This design was run with modified .lib files in place of the original ASAP7 PDK's. Gate delays, capacitances and power were changed (see the excerpt below), so these are not the results of the original ASAP7. The PDK's .lef, .gds and wire RC files are unchanged.

`src/rtl/instr_encoder.sv`:
```
// Packs decoded instruction fields into R/I/J words, queues them in a small FIFO
// and writes them to consecutive instruction-memory addresses over a req/ack port.
module instr_encoder #(
    parameter int unsigned DEPTH = 4
) (
    input  logic        clk,
    input  logic        rst,
    input  logic        start,
    input  logic [31:0] base_addr,
    input  logic        in_valid,
    output logic        in_ready,
    input  logic        in_last,
    input  logic [1:0]  fmt,
    input  logic [5:0]  op,
    input  logic [4:0]  rs,
    input  logic [4:0]  rt,
    input  logic [4:0]  rd,
    input  logic [4:0]  shamt,
    input  logic [5:0]  funct,
    input  logic [15:0] imm,
    input  logic [25:0] target,
    output logic        mem_req,
    output logic [31:0] mem_addr,
    output logic [31:0] mem_wdata,
    input  logic        mem_ack,
    output logic        busy,
    output logic        done,
    output logic        fmt_err,
    output logic [15:0] count
);

    localparam int unsigned AW = $clog2(DEPTH);

    typedef enum logic [1:0] {
        IDLE  = 2'd0,
        LOAD  = 2'd1,
        DRAIN = 2'd2,
        FIN   = 2'd3
    } state_t;

    state_t       state_q;
    logic [31:0]  fifo_q [DEPTH];
    logic [AW:0]  wr_ptr_q;
    logic [AW:0]  rd_ptr_q;
    logic [31:0]  addr_q;
    logic [15:0]  count_q;
    logic         err_q;

    logic [AW:0]  level;
    logic         empty;
    logic         full;
    logic         accept;
    logic         push;
    logic         pop;
    logic         last_pop;
    logic [31:0]  word_d;

    assign level    = wr_ptr_q - rd_ptr_q;
    assign empty    = (wr_ptr_q == rd_ptr_q);
    assign full     = (wr_ptr_q[AW] != rd_ptr_q[AW]) &&
                      (wr_ptr_q[AW-1:0] == rd_ptr_q[AW-1:0]);

    assign in_ready = (state_q == LOAD) && !full;
    assign accept   = in_valid && in_ready;
    assign push     = accept && (fmt != 2'd3);
    assign mem_req  = !empty;
    assign pop      = mem_req && mem_ack;
    // Lets DRAIN leave on the edge of the final ack instead of one cycle later.
    assign last_pop = pop && (level == (AW+1)'(1));

    assign mem_addr  = addr_q;
    assign mem_wdata = mem_req ? fifo_q[rd_ptr_q[AW-1:0]] : '0;
    assign busy      = (state_q != IDLE);
    assign done      = (state_q == FIN);
    assign fmt_err   = err_q;
    assign count     = count_q;

    always_comb begin
        word_d = '0;
        case (fmt)
            2'd0:    word_d = {op, rs, rt, rd, shamt, funct};
            2'd1:    word_d = {op, rs, rt, imm};
            2'd2:    word_d = {op, target};
            default: word_d = '0;
        endcase
    end

    always_ff @(posedge clk) begin
        if (push) begin
            fifo_q[wr_ptr_q[AW-1:0]] <= word_d;
        end
    end

    always_ff @(posedge clk or negedge rst) begin
        if (!rst) begin
            state_q  <= IDLE;
            wr_ptr_q <= '0;
            rd_ptr_q <= '0;
            addr_q   <= '0;
            count_q  <= '0;
            err_q    <= 1'b0;
        end else begin
            if (pop) begin
                rd_ptr_q <= rd_ptr_q + 1'b1;
                addr_q   <= addr_q + 32'd4;
                count_q  <= count_q + 16'd1;
            end
            if (push) begin
                wr_ptr_q <= wr_ptr_q + 1'b1;
            end
            case (state_q)
                IDLE: begin
                    if (start) begin
                        state_q  <= LOAD;
                        addr_q   <= base_addr;
                        count_q  <= '0;
                        err_q    <= 1'b0;
                        wr_ptr_q <= '0;
                        rd_ptr_q <= '0;
                    end
                end
                LOAD: begin
                    if (accept && (fmt == 2'd3)) begin
                        err_q <= 1'b1;
                    end
                    if (accept && in_last) begin
                        state_q <= DRAIN;
                    end
                end
                DRAIN: begin
                    if (empty || last_pop) begin
                        state_q <= FIN;
                    end
                end
                FIN: begin
                    state_q <= IDLE;
                end
                default: state_q <= IDLE;
            endcase
        end
    end

endmodule

```
`config.mk`:
```
export PLATFORM = asap7
export DESIGN_NAME = instr_encoder
export DESIGN_NICKNAME = d
export VERILOG_FILES = /design/src/rtl/instr_encoder.sv
export SDC_FILE = /design/constraint.sdc
export NUM_CORES = 1
export LEC_CHECK = 0
export BUFFER_PORTS_ARGS = -buffer_cell BUFx2_ASAP7_75t_R
export CAP_MARGIN = 10
export CORE_AREA = 1.5 1.5 21.3 21.5
export CORNER = TC
export CTS_CLUSTER_SIZE = 40
export DETAILED_ROUTE_END_ITERATION = 8
export DIE_AREA = 0 0 22.8 23
export GPL_ROUTABILITY_DRIVEN = 0
export PLACE_DENSITY = 0.65
export SLEW_MARGIN = 20
export SYNTH_ARGS = -nofsm -noshare
export SYNTH_HDL_FRONTEND = slang
export SYNTH_SLANG_ARGS = --single-unit
export TC_NLDM_LIB_FILES = /design/modified/asap7sc7p5t_AO_RVT_TT_nldm_211120.lib /design/modified/asap7sc7p5t_INVBUF_RVT_TT_nldm_220122.lib /design/modified/asap7sc7p5t_OA_RVT_TT_nldm_211120.lib /design/modified/asap7sc7p5t_SIMPLE_RVT_TT_nldm_211120.lib /design/modified/asap7sc7p5t_SEQ_RVT_TT_nldm_220123.lib
```
`constraint.sdc`:
```
# times in ps, capacitances in fF
create_clock -name clk -period 333 [get_ports clk]
set_input_delay 33.3 -clock clk [delete_from_list [all_inputs] [get_ports clk]]
set_output_delay 33.3 -clock clk [all_outputs]
set_load 0.5 [all_outputs]
```
`asap7_excerpts/config.mk`:
```
# From asap7/config.mk (excerpt)
# The design's config.mk overrides what is set with ?=.
export DONT_USE_CELLS          = *x1p*_ASAP7* *xp*_ASAP7*
export DONT_USE_CELLS          += SDF* ICG*
export IO_PLACER_H             ?= M4
export IO_PLACER_V             ?= M5
export PLACE_DENSITY ?= 0.60
export MIN_ROUTING_LAYER       ?= M2
export MIN_CLK_ROUTING_LAYER   ?= M4
export MAX_ROUTING_LAYER       ?= M7
```
`asap7_excerpts/tech.lef`:
```
# From asap7/lef/asap7_tech_1x_201209.lef (excerpt)
LAYER M1
  TYPE ROUTING ;
  DIRECTION VERTICAL ;
  PITCH 0.036 ;
  WIDTH 0.018 ;
END M1
LAYER M2
  TYPE ROUTING ;
  DIRECTION HORIZONTAL ;
  WIDTH 0.018 ;
  PITCH 0.045 0.036 ;
END M2
LAYER M3
  TYPE ROUTING ;
  DIRECTION VERTICAL ;
  PITCH 0.036 ;
  WIDTH 0.018 ;
END M3
LAYER M4
  TYPE ROUTING ;
  DIRECTION HORIZONTAL ;
  PITCH 0.048 ;
  WIDTH 0.024 ;
END M4
LAYER M5
  TYPE ROUTING ;
  DIRECTION VERTICAL ;
  PITCH 0.048 ;
  WIDTH 0.024 ;
END M5
LAYER M6
  TYPE ROUTING ;
  DIRECTION HORIZONTAL ;
  PITCH 0.064 ;
  WIDTH 0.032 ;
END M6
LAYER M7
  TYPE ROUTING ;
  DIRECTION VERTICAL ;
  PITCH 0.064 ;
  WIDTH 0.032 ;
  TYPE ROUTING ;
  DIRECTION VERTICAL ;
END M7
# From asap7/lef/asap7sc7p5t_28_R_1x_220121a.lef (excerpt)
SITE asap7sc7p5t
  CLASS CORE ;
  SIZE 0.054 BY 0.270 ;
END asap7sc7p5t
```
`asap7_excerpts/setRC.tcl`:
```
# From asap7/setRC.tcl (excerpt)
# Resistance in kohm and capacitance in fF, per um of wire. Final timing uses extracted values instead.
set_layer_rc -layer M2 -resistance 4.62311E-02 -capacitance 1.84542E-01
set_layer_rc -layer M3 -resistance 3.63251E-02 -capacitance 1.53955E-01
set_layer_rc -layer M4 -resistance 2.03083E-02 -capacitance 1.89434E-01
set_layer_rc -layer M5 -resistance 1.93005E-02 -capacitance 1.71593E-01
set_layer_rc -layer M6 -resistance 1.18619E-02 -capacitance 1.76146E-01
set_layer_rc -layer M7 -resistance 1.25311E-02 -capacitance 1.47030E-01
set_wire_rc -signal -resistance 3.23151E-02 -capacitance 1.73323E-01
set_wire_rc -clock -resistance 5.13971E-02 -capacitance 1.44549E-01
```
`asap7_excerpts/modified/cells.lib`:
```
/* Modified .lib (not the original ASAP7 values) */
/* An excerpt, not the whole library; the values are the modified ones that the flow read. Cells:
   for some kinds of gate, the type with the most total area after synthesis (run 1). Some cells of
   the worst setup path after synthesis (run 1) are included. Delay tables are given for some arcs
   of that path, cut to the rows and columns near its slews and loads. Of an arc's conditions, only
   those that set its delay on the path are kept. The other tables are samples, cut to their first
   index points. Units and nominal conditions, the same in each file, are given once. Other cells,
   attributes and tables are omitted. */
/* /design/modified/asap7sc7p5t_AO_RVT_TT_nldm_211120.lib (modified) */
library (asap7sc7p5t_AO_RVT_TT_nldm_211120) {
  delay_model : table_lookup;
  capacitive_load_unit (1,ff);
  leakage_power_unit : "1pW";
  time_unit : "1ps";
  voltage_unit : "1V";
  nom_voltage : 0.7;
  lu_table_template (delay_template_7x7_x1) {
    variable_1 : input_net_transition;
    variable_2 : total_output_net_capacitance;
  }
  cell (AO21x2_ASAP7_75t_R) {
    area : 0.10206;
    pin (Y) {
      direction : output;
      function : "(A1 * A2) + (B)";
      timing () {
        related_pin : "A2";
        timing_sense : positive_unate;
        timing_type : combinational;
        cell_rise (delay_template_7x7_x1) {
          index_1 ("5, 10, 20");
          index_2 ("1.44, 2.88");
          values ( \
            "13.1763, 15.5602", \
            "14.2044, 16.5831", \
            "16.1686, 18.5831" \
          );
        }
      }
    }
    pin (A1) {
      direction : input;
      capacitance : 0.600846;
      rise_capacitance : 0.600846;
      fall_capacitance : 0.592667;
    }
    pin (A2) {
      direction : input;
      capacitance : 0.617544;
      rise_capacitance : 0.617544;
      fall_capacitance : 0.61711;
    }
    pin (B) {
      direction : input;
      capacitance : 0.618242;
      rise_capacitance : 0.610422;
      fall_capacitance : 0.618242;
    }
  }
  cell (AOI21x1_ASAP7_75t_R) {
    area : 0.11664;
    leakage_power () {
      value : 59.6707;
    }
    pin (Y) {
      direction : output;
      function : "(!A1 * !B) + (!A2 * !B)";
    }
    pin (A1) {
      direction : input;
      capacitance : 1.20152;
      rise_capacitance : 1.18674;
      fall_capacitance : 1.20152;
    }
    pin (A2) {
      direction : input;
      capacitance : 1.04035;
      rise_capacitance : 1.04035;
      fall_capacitance : 1.03946;
    }
    pin (B) {
      direction : input;
      capacitance : 1.22512;
      rise_capacitance : 1.22512;
      fall_capacitance : 1.22299;
    }
  }
}
/* /design/modified/asap7sc7p5t_INVBUF_RVT_TT_nldm_220122.lib (modified) */
library (asap7sc7p5t_INVBUF_RVT_TT_nldm_211120) {
  lu_table_template (delay_template_7x7_x1) {
    variable_1 : input_net_transition;
    variable_2 : total_output_net_capacitance;
  }
  cell (BUFx2_ASAP7_75t_R) {
    area : 0.0729;
    leakage_power () {
      value : 114.598;
    }
    pin (Y) {
      direction : output;
      function : "A";
    }
    pin (A) {
      direction : input;
      capacitance : 0.438109;
      rise_capacitance : 0.438109;
      fall_capacitance : 0.438069;
    }
  }
  cell (BUFx3_ASAP7_75t_R) {
    area : 0.08748;
    pin (Y) {
      direction : output;
      function : "A";
      timing () {
        related_pin : "A";
        timing_sense : positive_unate;
        timing_type : combinational;
        cell_fall (delay_template_7x7_x1) {
          index_1 ("10, 20, 40");
          index_2 ("5.76, 11.52");
          values ( \
            "15.8103, 20.1475", \
            "18.1823, 22.4095", \
            "22.3716, 26.7249" \
          );
        }
      }
    }
    pin (A) {
      direction : input;
      capacitance : 0.516264;
      rise_capacitance : 0.516264;
      fall_capacitance : 0.516244;
    }
  }
  cell (INVx1_ASAP7_75t_R) {
    area : 0.04374;
    leakage_power () {
      value : 34.2764;
    }
    pin (Y) {
      direction : output;
      function : "!A";
    }
    pin (A) {
      direction : input;
      capacitance : 0.638526;
      rise_capacitance : 0.638526;
      fall_capacitance : 0.638236;
    }
  }
  cell (INVx3_ASAP7_75t_R) {
    area : 0.0729;
    pin (Y) {
      direction : output;
      function : "!A";
      timing () {
        related_pin : "A";
        timing_sense : negative_unate;
        timing_type : combinational;
        cell_rise (delay_template_7x7_x1) {
          index_1 ("10, 20");
          index_2 ("2.88, 5.76, 11.52");
          values ( \
            "9.96741, 13.9958, 22.0146", \
            "13.2439, 17.9454, 25.9195" \
          );
        }
      }
    }
    pin (A) {
      direction : input;
      capacitance : 1.81987;
      rise_capacitance : 1.81871;
      fall_capacitance : 1.81987;
    }
  }
}
/* /design/modified/asap7sc7p5t_OA_RVT_TT_nldm_211120.lib (modified) */
library (asap7sc7p5t_OA_RVT_TT_nldm_211120) {
  lu_table_template (delay_template_7x7_x1) {
    variable_1 : input_net_transition;
    variable_2 : total_output_net_capacitance;
  }
  cell (OA21x2_ASAP7_75t_R) {
    area : 0.10206;
    leakage_power () {
      value : 88.911;
    }
    pin (Y) {
      direction : output;
      function : "(A1 * B) + (A2 * B)";
      timing () {
        related_pin : "A1";
        timing_sense : positive_unate;
        timing_type : combinational;
        cell_rise (delay_template_7x7_x1) {
          index_1 ("5, 10, 20");
          index_2 ("1.44, 2.88");
          values ( \
            "18.09, 21.2529", \
            "19.3944, 22.5551", \
            "22.2334, 25.3462" \
          );
        }
      }
    }
    pin (A1) {
      direction : input;
      capacitance : 0.460388;
      rise_capacitance : 0.45413;
      fall_capacitance : 0.460388;
    }
    pin (A2) {
      direction : input;
      capacitance : 0.48546;
      rise_capacitance : 0.484657;
      fall_capacitance : 0.48546;
    }
    pin (B) {
      direction : input;
      capacitance : 0.475303;
      rise_capacitance : 0.475303;
      fall_capacitance : 0.469042;
    }
  }
}
/* /design/modified/asap7sc7p5t_SIMPLE_RVT_TT_nldm_211120.lib (modified) */
library (asap7sc7p5t_SIMPLE_RVT_TT_nldm_211120) {
  lu_table_template (delay_template_7x7_x1) {
    variable_1 : input_net_transition;
    variable_2 : total_output_net_capacitance;
  }
  power_lut_template (power_template_7x7_x1) {
    variable_1 : input_transition_time;
    variable_2 : total_output_net_capacitance;
  }
  cell (AND2x2_ASAP7_75t_R) {
    area : 0.08748;
    leakage_power () {
      value : 116.833;
    }
    pin (Y) {
      direction : output;
      function : "(A * B)";
      internal_power () {
        related_pin : "B";
        rise_power (power_template_7x7_x1) {
          index_1 ("5, 10, 20");
          index_2 ("1.44, 2.88");
          values ( \
            "0.213618, 0.223289", \
            "0.209492, 0.219057", \
            "0.20206, 0.207611" \
          );
        }
      }
    }
    pin (A) {
      direction : input;
      capacitance : 0.512326;
      rise_capacitance : 0.512326;
      fall_capacitance : 0.498309;
    }
    pin (B) {
      direction : input;
      capacitance : 0.557901;
      rise_capacitance : 0.557586;
      fall_capacitance : 0.557901;
    }
  }
  cell (AND3x4_ASAP7_75t_R) {
    area : 0.20412;
    pin (Y) {
      direction : output;
      function : "(A * B * C)";
      timing () {
        related_pin : "C";
        timing_sense : positive_unate;
        timing_type : combinational;
        cell_fall (delay_template_7x7_x1) {
          index_1 ("10, 20, 40");
          index_2 ("2.88, 5.76");
          values ( \
            "35.8696, 40.1926", \
            "40.2137, 44.5527", \
            "49.5296, 53.8349" \
          );
        }
      }
    }
    pin (A) {
      direction : input;
      capacitance : 1.05461;
      rise_capacitance : 1.0531;
      fall_capacitance : 1.05461;
    }
    pin (B) {
      direction : input;
      capacitance : 1.01001;
      rise_capacitance : 1.01001;
      fall_capacitance : 0.971354;
    }
    pin (C) {
      direction : input;
      capacitance : 1.04388;
      rise_capacitance : 1.04388;
      fall_capacitance : 1.0041;
    }
  }
  cell (FAx1_ASAP7_75t_R) {
    area : 0.20412;
    leakage_power () {
      value : 118.826;
    }
    pin (CON) {
      direction : output;
      function : "(!A * !B) + (!A * !CI) + (!B * !CI)";
      timing () {
        related_pin : "A";
        timing_sense : negative_unate;
        timing_type : combinational;
        cell_rise (delay_template_7x7_x1) {
          index_1 ("5, 10");
          index_2 ("0.72, 1.44");
          values ( \
            "13.0176, 16.8363", \
            "14.102, 17.9571" \
          );
        }
      }
    }
    pin (SN) {
      direction : output;
      function : "(A * B * !CI) + (A * !B * CI) + (!A * B * CI) + (!A * !B * !CI)";
    }
    pin (A) {
      direction : input;
      capacitance : 1.42503;
      rise_capacitance : 1.42217;
      fall_capacitance : 1.42503;
    }
    pin (B) {
      direction : input;
      capacitance : 1.55743;
      rise_capacitance : 1.55677;
      fall_capacitance : 1.55743;
    }
    pin (CI) {
      direction : input;
      capacitance : 1.16568;
      rise_capacitance : 1.16399;
      fall_capacitance : 1.16568;
    }
  }
  cell (NAND2x1_ASAP7_75t_R) {
    area : 0.08748;
    leakage_power () {
      value : 59.3031;
    }
    pin (Y) {
      direction : output;
      function : "(!A) + (!B)";
      timing () {
        related_pin : "A";
        timing_sense : negative_unate;
        timing_type : combinational;
        cell_rise (delay_template_7x7_x1) {
          index_1 ("5, 10, 20");
          index_2 ("0.72, 1.44");
          values ( \
            "11.4148, 14.6754", \
            "13.3018, 16.6694", \
            "17.3258, 20.63" \
          );
        }
      }
      internal_power () {
        related_pin : "B";
        rise_power (power_template_7x7_x1) {
          index_1 ("5, 10");
          index_2 ("0.72, 1.44");
          values ( \
            "0.197773, 0.20564", \
            "0.189992, 0.196156" \
          );
        }
      }
    }
    pin (A) {
      direction : input;
      capacitance : 0.841656;
      rise_capacitance : 0.841656;
      fall_capacitance : 0.810875;
    }
    pin (B) {
      direction : input;
      capacitance : 0.841781;
      rise_capacitance : 0.840517;
      fall_capacitance : 0.841781;
    }
  }
  cell (NOR2x1_ASAP7_75t_R) {
    area : 0.08748;
    leakage_power () {
      value : 66.4709;
    }
    pin (Y) {
      direction : output;
      function : "(!A * !B)";
      timing () {
        related_pin : "A";
        timing_sense : negative_unate;
        timing_type : combinational;
        cell_rise (delay_template_7x7_x1) {
          index_1 ("5, 10, 20");
          index_2 ("0.72, 1.44");
          values ( \
            "11.6802, 15.211", \
            "13.5724, 17.1312", \
            "16.5768, 20.5368" \
          );
        }
      }
    }
    pin (A) {
      direction : input;
      capacitance : 1.0314;
      rise_capacitance : 0.992655;
      fall_capacitance : 1.0314;
    }
    pin (B) {
      direction : input;
      capacitance : 1.0477;
      rise_capacitance : 1.0477;
      fall_capacitance : 1.04515;
    }
  }
  cell (OR3x1_ASAP7_75t_R) {
    area : 0.08748;
    leakage_power () {
      value : 44.4539;
    }
    pin (Y) {
      direction : output;
      function : "(A) + (B) + (C)";
      timing () {
        related_pin : "A";
        timing_sense : positive_unate;
        timing_type : combinational;
        cell_rise (delay_template_7x7_x1) {
          index_1 ("5, 10, 20");
          index_2 ("0.72, 1.44");
          values ( \
            "9.97853, 12.2737", \
            "11.2353, 13.5262", \
            "13.3915, 15.688" \
          );
        }
      }
    }
    pin (A) {
      direction : input;
      capacitance : 0.644745;
      rise_capacitance : 0.644745;
      fall_capacitance : 0.642459;
    }
    pin (B) {
      direction : input;
      capacitance : 0.602838;
      rise_capacitance : 0.5905;
      fall_capacitance : 0.602838;
    }
    pin (C) {
      direction : input;
      capacitance : 0.603149;
      rise_capacitance : 0.589661;
      fall_capacitance : 0.603149;
    }
  }
  cell (TIEHIx1_ASAP7_75t_R) {
    area : 0.04374;
    leakage_power () {
      value : 0.42088;
    }
    pin (H) {
      direction : output;
      function : "1";
    }
  }
  cell (XNOR2x1_ASAP7_75t_R) {
    area : 0.17496;
    pin (Y) {
      direction : output;
      function : "(A * B) + (!A * !B)";
      timing () {
        related_pin : "A";
        timing_sense : positive_unate;
        timing_type : combinational;
        when : "B";
        cell_fall (delay_template_7x7_x1) {
          index_1 ("5, 10, 20");
          index_2 ("1.44, 2.88, 5.76");
          values ( \
            "16.9485, 20.4541, 27.2821", \
            "18.378, 21.9539, 28.8612", \
            "21.2061, 24.7792, 31.7141" \
          );
        }
      }
    }
    pin (A) {
      direction : input;
      capacitance : 1.65632;
      rise_capacitance : 1.62013;
      fall_capacitance : 1.65632;
    }
    pin (B) {
      direction : input;
      capacitance : 1.65282;
      rise_capacitance : 1.64093;
      fall_capacitance : 1.65282;
    }
  }
  cell (XNOR2x2_ASAP7_75t_R) {
    area : 0.16038;
    leakage_power () {
      value : 153.749;
    }
    pin (Y) {
      direction : output;
      function : "(A * B) + (!A * !B)";
    }
    pin (A) {
      direction : input;
      capacitance : 1.06019;
      rise_capacitance : 1.05555;
      fall_capacitance : 1.06019;
    }
    pin (B) {
      direction : input;
      capacitance : 1.02498;
      rise_capacitance : 1.02498;
      fall_capacitance : 0.910989;
    }
  }
}
/* /design/modified/asap7sc7p5t_SEQ_RVT_TT_nldm_220123.lib (modified) */
library (asap7sc7p5t_SEQ_RVT_TT_nldm_220123) {
  lu_table_template (delay_template_7x7) {
    variable_1 : input_net_transition;
    variable_2 : total_output_net_capacitance;
  }
  power_lut_template (passive_power_template_7x1) {
    variable_1 : input_transition_time;
  }
  cell (DFFASRHQNx1_ASAP7_75t_R) {
    area : 0.37908;
    pin (QN) {
      direction : output;
      function : "IQN";
      timing () {
        related_pin : "CLK";
        timing_sense : non_unate;
        timing_type : rising_edge;
        cell_fall (delay_template_7x7) {
          index_1 ("5, 10, 20");
          index_2 ("0.72, 1.44, 2.88, 5.76");
          values ( \
            "40.2836, 44.7624, 51.7564, 62.0969", \
            "41.6014, 46.0906, 53.088, 63.4284", \
            "44.1866, 48.677, 55.6758, 66.018" \
          );
        }
      }
    }
    pin (CLK) {
      direction : input;
      capacitance : 0.467528;
      rise_capacitance : 0.467528;
      fall_capacitance : 0.465707;
    }
    pin (D) {
      direction : input;
      capacitance : 0.567296;
      rise_capacitance : 0.567296;
      fall_capacitance : 0.564343;
    }
    pin (RESETN) {
      direction : input;
      capacitance : 0.747188;
      rise_capacitance : 0.747188;
      fall_capacitance : 0.744697;
    }
    pin (SETN) {
      direction : input;
      capacitance : 1.09024;
      rise_capacitance : 1.08801;
      fall_capacitance : 1.09024;
    }
    ff (IQN,IQNN) {
      clear : "!SETN";
      clocked_on : "CLK";
      next_state : "!D";
      preset : "!RESETN";
    }
  }
  cell (DFFHQNx1_ASAP7_75t_R) {
    area : 0.2916;
    leakage_power () {
      value : 98.7869;
    }
    pin (QN) {
      direction : output;
      function : "IQN";
    }
    pin (CLK) {
      direction : input;
      capacitance : 0.479483;
      rise_capacitance : 0.479212;
      fall_capacitance : 0.479483;
      internal_power () {
        when : "(!D * !QN)";
        fall_power (passive_power_template_7x1) {
          index_1 ("5, 10");
          values ( \
            "0.516453, 0.513365" \
          );
        }
      }
    }
    pin (D) {
      direction : input;
      capacitance : 0.56441;
      rise_capacitance : 0.56441;
      fall_capacitance : 0.561263;
    }
    ff (IQN,IQNN) {
      clocked_on : "CLK";
      next_state : "!D";
    }
  }
}
```
# results with the modified .lib
# Use of the excerpt's cells after synthesis (run 1)
# synth_cells_by_type
cell_type	count	total_area_um2
DFFHQNx1	128	37.325
DFFASRHQNx1	57	21.608
NAND2x1	123	10.760
AND2x2	120	10.498
OA21x2	90	9.185
AOI21x1	54	6.299
INVx1	125	5.468
BUFx2	64	4.666
XNOR2x2	27	4.330
OR3x1	30	2.624
NOR2x1	21	1.837
BUFx3	15	1.312
AO21x2	8	0.816
XNOR2x1	4	0.700
AND3x4	3	0.612
FAx1	1	0.204
INVx3	1	0.073
TIEHIx1	1	0.044
other types (22)	252	28.635
total	1124	146.996

# Slew, load and delay along the worst setup path after synthesis (run 1)
# Ideal clock, no wire load.
# synth_launch
kind	register -> register
launch_clock_arrival_ps	0.0
# synth_path_arcs
cell_type	pins	edge_in_out	in_slew_ps	load_fF	cell_delay_ps
DFFASRHQNx1	CLK to QN	rise to fall	0.0	1.94	45.9
BUFx3	A to Y	fall to fall	24.2	5.84	19.1
XNOR2x1	A to Y	fall to fall	11.6	2.10	20.5
AND3x4	C to Y	fall to fall	16.9	5.25	42.4
INVx3	A to Y	fall to rise	19.7	3.37	13.9
AND5x1	C to Y	rise to rise	15.8	1.64	54.7
XNOR2x1	B to Y	rise to rise	30.4	0.62	20.8
AO21x2	A2 to Y	rise to rise	16.5	0.57	14.0
# synth_path_end
arrival_time_ps	231.3
required_time_ps	318.9
setup_slack_ps	87.6

# results with the modified .lib
==> results of run 1 <==
-- routing by layer --
| layer | global-route usage | routed length [um] |
|---|---|---|
| M7 | 0 | 0 |
| M6 | 0 | 0 |
| M5 | 0.0192 | 102 |
| M4 | 0.0305 | 362 |
| M3 | 0.142 | 1530 |
| M2 | 0.185 | 1390 |
-- how the worst max path moves through the flow --
stage,from,to,cells after the start,slack (ps)
floorplan,wr_ptr_q[1],mem_addr[21],7,88
global placement,rd_ptr_q[0],mem_addr[21],6,47
detailed placement,rd_ptr_q[0],mem_addr[21],6,43
CTS,wr_ptr_q[2],mem_wdata[3],6,11
global route,wr_ptr_q[2],mem_wdata[7],6,6
finish,rd_ptr_q[1],mem_wdata[11],5,-17
-- state kept, by name, summed over array words and instances, names as in the netlist --
name	count
rd_ptr_q	3
count	16
fmt_err	1
mem_addr	32
wr_ptr_q	3
fifo_q	128
state_q	2
-- repair_timing --
action | 4_1_cts | 5_1_grt
hold buffers | 8 | 2
setup endpoints to repair | 3 | 16
endpoints found under the hold margin | 9 | 2
setup buffers | 1 | 0
resized for setup | 0 | 2
-- per-stage QoR --
step                      instances  utilization
final                          1506        0.439
after global routing           1506        0.439
after CTS                      1504        0.438
after detailed placement       1463        0.421
after global placement         1463        0.421
after floorplan                1180            -
-- final cells by class --
class,count,share of cell area
Clock buffer,19,0.0224
Inverter,126,0.0325
Tie cell,57,0.0146
Sequential cell,185,0.345
Timing Repair Buffer,231,0.102
Tap cell,146,0.0249
Multi-Input combinational cell,729,0.444
Clock inverter,13,0.0144
-- synth_stat cells (8+ instances only) --
master | count | area share
AND2x2 | 120 | 0.071
AND3x1 | 14 | 0.0083
AND4x1 | 8 | 0.0056
AO21x1 | 59 | 0.035
AO21x2 | 8 | 0.0056
AOI21x1 | 54 | 0.043
AOI22x1 | 26 | 0.026
BUFx2 | 64 | 0.032
BUFx3 | 15 | 0.0089
DFFASRHQNx1 | 57 | 0.15
DFFHQNx1 | 128 | 0.25
INVx1 | 125 | 0.037
NAND2x1 | 123 | 0.073
NOR2x1 | 21 | 0.012
OA211x2 | 69 | 0.055
OA21x2 | 90 | 0.062
OAI21x1 | 15 | 0.012
OR2x2 | 8 | 0.0048
OR3x1 | 30 | 0.018
OR4x1 | 21 | 0.015
XNOR2x2 | 27 | 0.029
-- cell families after synthesis --
logic type / Yosys count / share of synthesized area
AOI/OAI and AO/OA: 331 / 0.251
xor gates and xnor gates: 35 / 0.0386
adders and majority gates: 1 / 0.00139
buffers and inverters: 209 / 0.0821
DFF: 185 / 0.401
other: 1 / 0.000298
and+or+nand+nor: 362 / 0.226
-- report_power, final --
part	leakage (uW)	internal [uW]	total [uW]	switching, uW
combinational	0.0617	1330	2120	791
sequential	0.0165	1060	1280	214
clock	0.00615	301	585	284
total	0.0844	2690	3980	1290
-- worst max-delay path, delay by kind of cell (launching register included) --
family | cells | cell delay [ps]
buffers and inverters | 2 | 38
flip-flops | 1 | 57
AO/OA/AOI/OAI | 2 | 53
AND/OR/NAND/NOR | 1 | 41
==> impl_metrics.tcl, run 1 <==
set metrics [dict create \
    layout.area.seq_um2 58.9 \
    powerDensity_nw_per_um2 23300 \
    worstPathArrival_ps 317 \
    dp_slack_ps 43.3 \
    hold_ws_ps 4.03 \
    vdd_drop_max_mv 6.25 \
    total_power_uw 3980 \
    tightestPinTransition_ps 260 \
    slowest_delay_ps 57 \
    avgSynthCellArea_um2 0.131 \
    path_clk_slew_ps 12 \
    critPathMaxFanout 131 \
    grt_pass1_vias 9746 \
    timing.rr.end "fifo_q[3][17]" \
    vias_per_cell 7.09 \
    postRouteAntennaNets 0 \
    r2r-start "state_q[0]" \
    hold_path.class "primary input to asynchronous set/reset pin" \
    violations "negative setup slack" \
    final_common_cell "BUFx2" \
    slew-limit-headroom 0.189 \
    seq_area_frac_synth 0.401 \
    layout-area-overhead-vs-synth_pct 16.3 \
    critPathLaunchType "flip-flop" \
    vias 10700 \
    clk_latency_ps 53 \
    layout_setup_ws_ps -16.9 \
    yosysUniqueCellTypes 40 \
    synth_flop_cell "DFFHQNx1" \
    core_area_um2 390 \
    ys_ff_latch 185 \
    start_util 0.377 \
    p_leak_uw 0.0844 \
    drv_slew 0 \
    required_ps 300 \
    r2r_slack_ps 53 \
    io_pins 199 \
    slowest_stage "DFFASRHQNx1" \
    first_iter_violations 244 \
    finalSetupViolations 14 \
    fin_crit_sh 1.05 \
    final_area_um2 171 \
    ys_warn_count 1 \
    cts_made_buffers 17 \
    setup.worst_path.class "flip-flop to primary output" \
    status "complete, but fails checks" \
    maxCapViolations 0 \
    hold_viol_final 0 \
    drc 0 \
    gr-total-overflow 0 \
    place_hpwl_mm 2.41 \
    cts-root-buf "BUFx4" \
    period_needed_ps 350 \
    grt_pass1_wl_mm 5.24 \
    layout-drive-gt1-share 0.443 \
    cts_tree "done" \
    finClkSkew_ps 5.88 \
    place_area_um2 164 \
    io_buffer_count 198 \
    nets 1462 \
    multiInputGateArea_um2 76.0 \
    rows 73 \
    die_y_um 23 \
    worst_setup_path_end_kind "primary output" \
    diodes 0 \
    ys_async_sr_fraction 0.308 \
    clock_sinks 185 \
    ff2ff_path_depth 5 \
    wl_mm 3.38 \
    wl_per_cell_um 2.24 \
    fill_cells 2010 \
    die_w_um 22.8 \
    rsz0062_at_grt "no" \
    cts_buffer_depth 2 \
    grt_max_degree 132 \
    syn_inst 1124 \
    dr.pass1.iters 4 \
    max_freq_mhz 2860 \
    die_area_um2 524 \
    grtUsageTotal 0.0769 \
    setup_tns_ps -164 \
    h-tree-depth 4 \
    crit_chain "BUFx6f, NAND2x1, OA211x2, OA21x2, BUFx2" \
    syn_area_um2 147 \
    mostFrequentLayoutCells "BUFx2 (208), DFFHQNx1 (128), INVx1 (125)" \
]
(Power assumes the default switching activity.)
==> run 2, diff against run 1 <==
clock period = 410 ps   (was 333 ps; I/O delays follow)
# results with the modified .lib
==> impl_metrics.tcl, run 2 (same netlist as run 1, synthesis figures left out) <==
set metrics [dict create \
    cts_made_buffers 17 \
    worstPathArrival_ps 324 \
    path_clk_slew_ps 12 \
    diodes 0 \
    first_iter_violations 139 \
    die_area_um2 524 \
    fill_cells 1952 \
    cts_tree "done" \
    vdd_drop_max_mv 4.67 \
    p_leak_uw 0.0822 \
    wl_per_cell_um 2.22 \
    required_ps 369 \
    drv_slew 0 \
    power_frac_seq 0.328 \
    clk_latency_ps 52 \
    critPathLaunchType "flip-flop" \
    grt_pass1_vias 9588 \
    fin_crit_sh 0.891 \
    powerDensity_nw_per_um2 18800 \
    critPathMaxFanout 21 \
    grt_max_degree 132 \
    hold_viol_final 0 \
    rsz0062_at_grt "no" \
    io_pins 199 \
    status "finished clean" \
    max_freq_mhz 2740 \
    worst_setup_path_end_kind "primary output" \
    core_area_um2 390 \
    place_hpwl_mm 2.39 \
    hold_path.class "primary input to flip-flop" \
    pwr-share-clk 0.139 \
    start_util 0.377 \
    post-cts-setup-buffers 0 \
    setup.worst_path.class "flip-flop to primary output" \
    cts_hold_buf 4 \
    dr.pass1.iters 4 \
    rows 73 \
    die_y_um 23 \
    total_power_uw 3170 \
    layout-drive-gt1-share 0.437 \
    grtUsageTotal 0.0754 \
    p_comb_frac 0.533 \
    largest_reg_flops 128 \
    postRouteAntennaNets 0 \
    cts-root-buf "BUFx4" \
    drc 0 \
    vias_per_cell 7.04 \
    slew-limit-headroom 0.344 \
    finClkSkew_ps 5.56 \
    mostFrequentLayoutCells "BUFx2 (202), DFFHQNx1 (128), INVx1 (125)" \
    maxCapViolations 0 \
    cts_buffer_depth 2 \
    nets 1449 \
    grt_pass1_wl_mm 5.14 \
    wl_mm 3.31 \
    period_needed_ps 365 \
    gr-total-overflow 0 \
    setup_tns_ps 0 \
    h-tree-depth 4 \
    clock_sinks 185 \
    vias 10500 \
    tightestPinTransition_ps 210 \
    layout-area-overhead-vs-synth_pct 15.0 \
    worstHoldPathCells 2 \
    finalSetupViolations 0 \
    internal-power_uw 2150 \
    p_sw_uw 1030 \
    ff2ff_path_depth 7 \
    cts_resized 0 \
    swShare 0.323 \
    final_common_cell "BUFx2" \
    die_w_um 22.8 \
    io_buffer_count 198 \
]
==> run 2: critical path: stages, from the launching register on <==
cell and delay, ps:
DFFASRHQNx1 69, XNOR2x1 33, AND3x4 54, INVx3 41, BUFx3 29, OA21x2 24, BUFx2 11
==> run 2: metal layers <==
| metal | global-route usage | routed length, um | up-vias |
|---|---|---|---|
| M1 | - | - | 4099 |
| M2 | 0.178 | 1400 | 5712 |
| M3 | 0.141 | 1490 | 584 |
| M4 | 0.0313 | 322 | 119 |
| M5 | 0.0195 | 100 | 0 |
| M6 | 0 | 0 | 0 |
| M7 | 0 | 0 | - |
==> run 2: through the flow <==
stage,utilization,cells,cell area [um^2],hold slack (ps),worst slack [ps]
2_1_floorplan,-,1180,149,24.7,165
3_3_place_gp,0.419,1457,163,38.6,86.6
3_5_place_dp,0.419,1457,163,39.0,82.7
4_1_cts,0.434,1493,169,2.35,41.4
5_1_grt,0.434,1493,169,0.0573,26.3
6_report,0.434,1493,169,3.97,44.6
==> run 2: cell type report <==
class / instances / area, um^2 / area share
well taps: 146 / 4.26 / 0.0252
clock inverters: 13 / 2.00 / 0.0118
clock buffers: 19 / 3.54 / 0.0210
tie cells: 57 / 2.49 / 0.0148
flip-flops and latches: 185 / 58.9 / 0.349
inverters: 126 / 5.54 / 0.0328
repair buffers: 218 / 16.3 / 0.0964
multi-input cells: 729 / 75.9 / 0.449
==> run 2: power groups by stage <==
stage / combinational [uW] / sequential, uW / clock, uW
detailed placement: 1700 / 1050 / 0
global placement: 1700 / 1050 / 0
CTS: 1710 / 1040 / 448
finish: 1690 / 1040 / 442
global route: 1780 / 1060 / 463
floorplan: 1430 / 1020 / 0
==> run 2: worst paths after layout <==
path,endpoint,start,slack (ps)
setup / recovery,mem_wdata[18],wr_ptr_q[0],45
hold / removal,state_q[1],in_last,4
setup reg to reg,mem_addr[8],wr_ptr_q[1],83
hold reg to reg,fifo_q[0][2],fifo_q[0][2],39
max in group asynchronous,fmt_err,rst,340
min in group asynchronous,count[4],rst,10
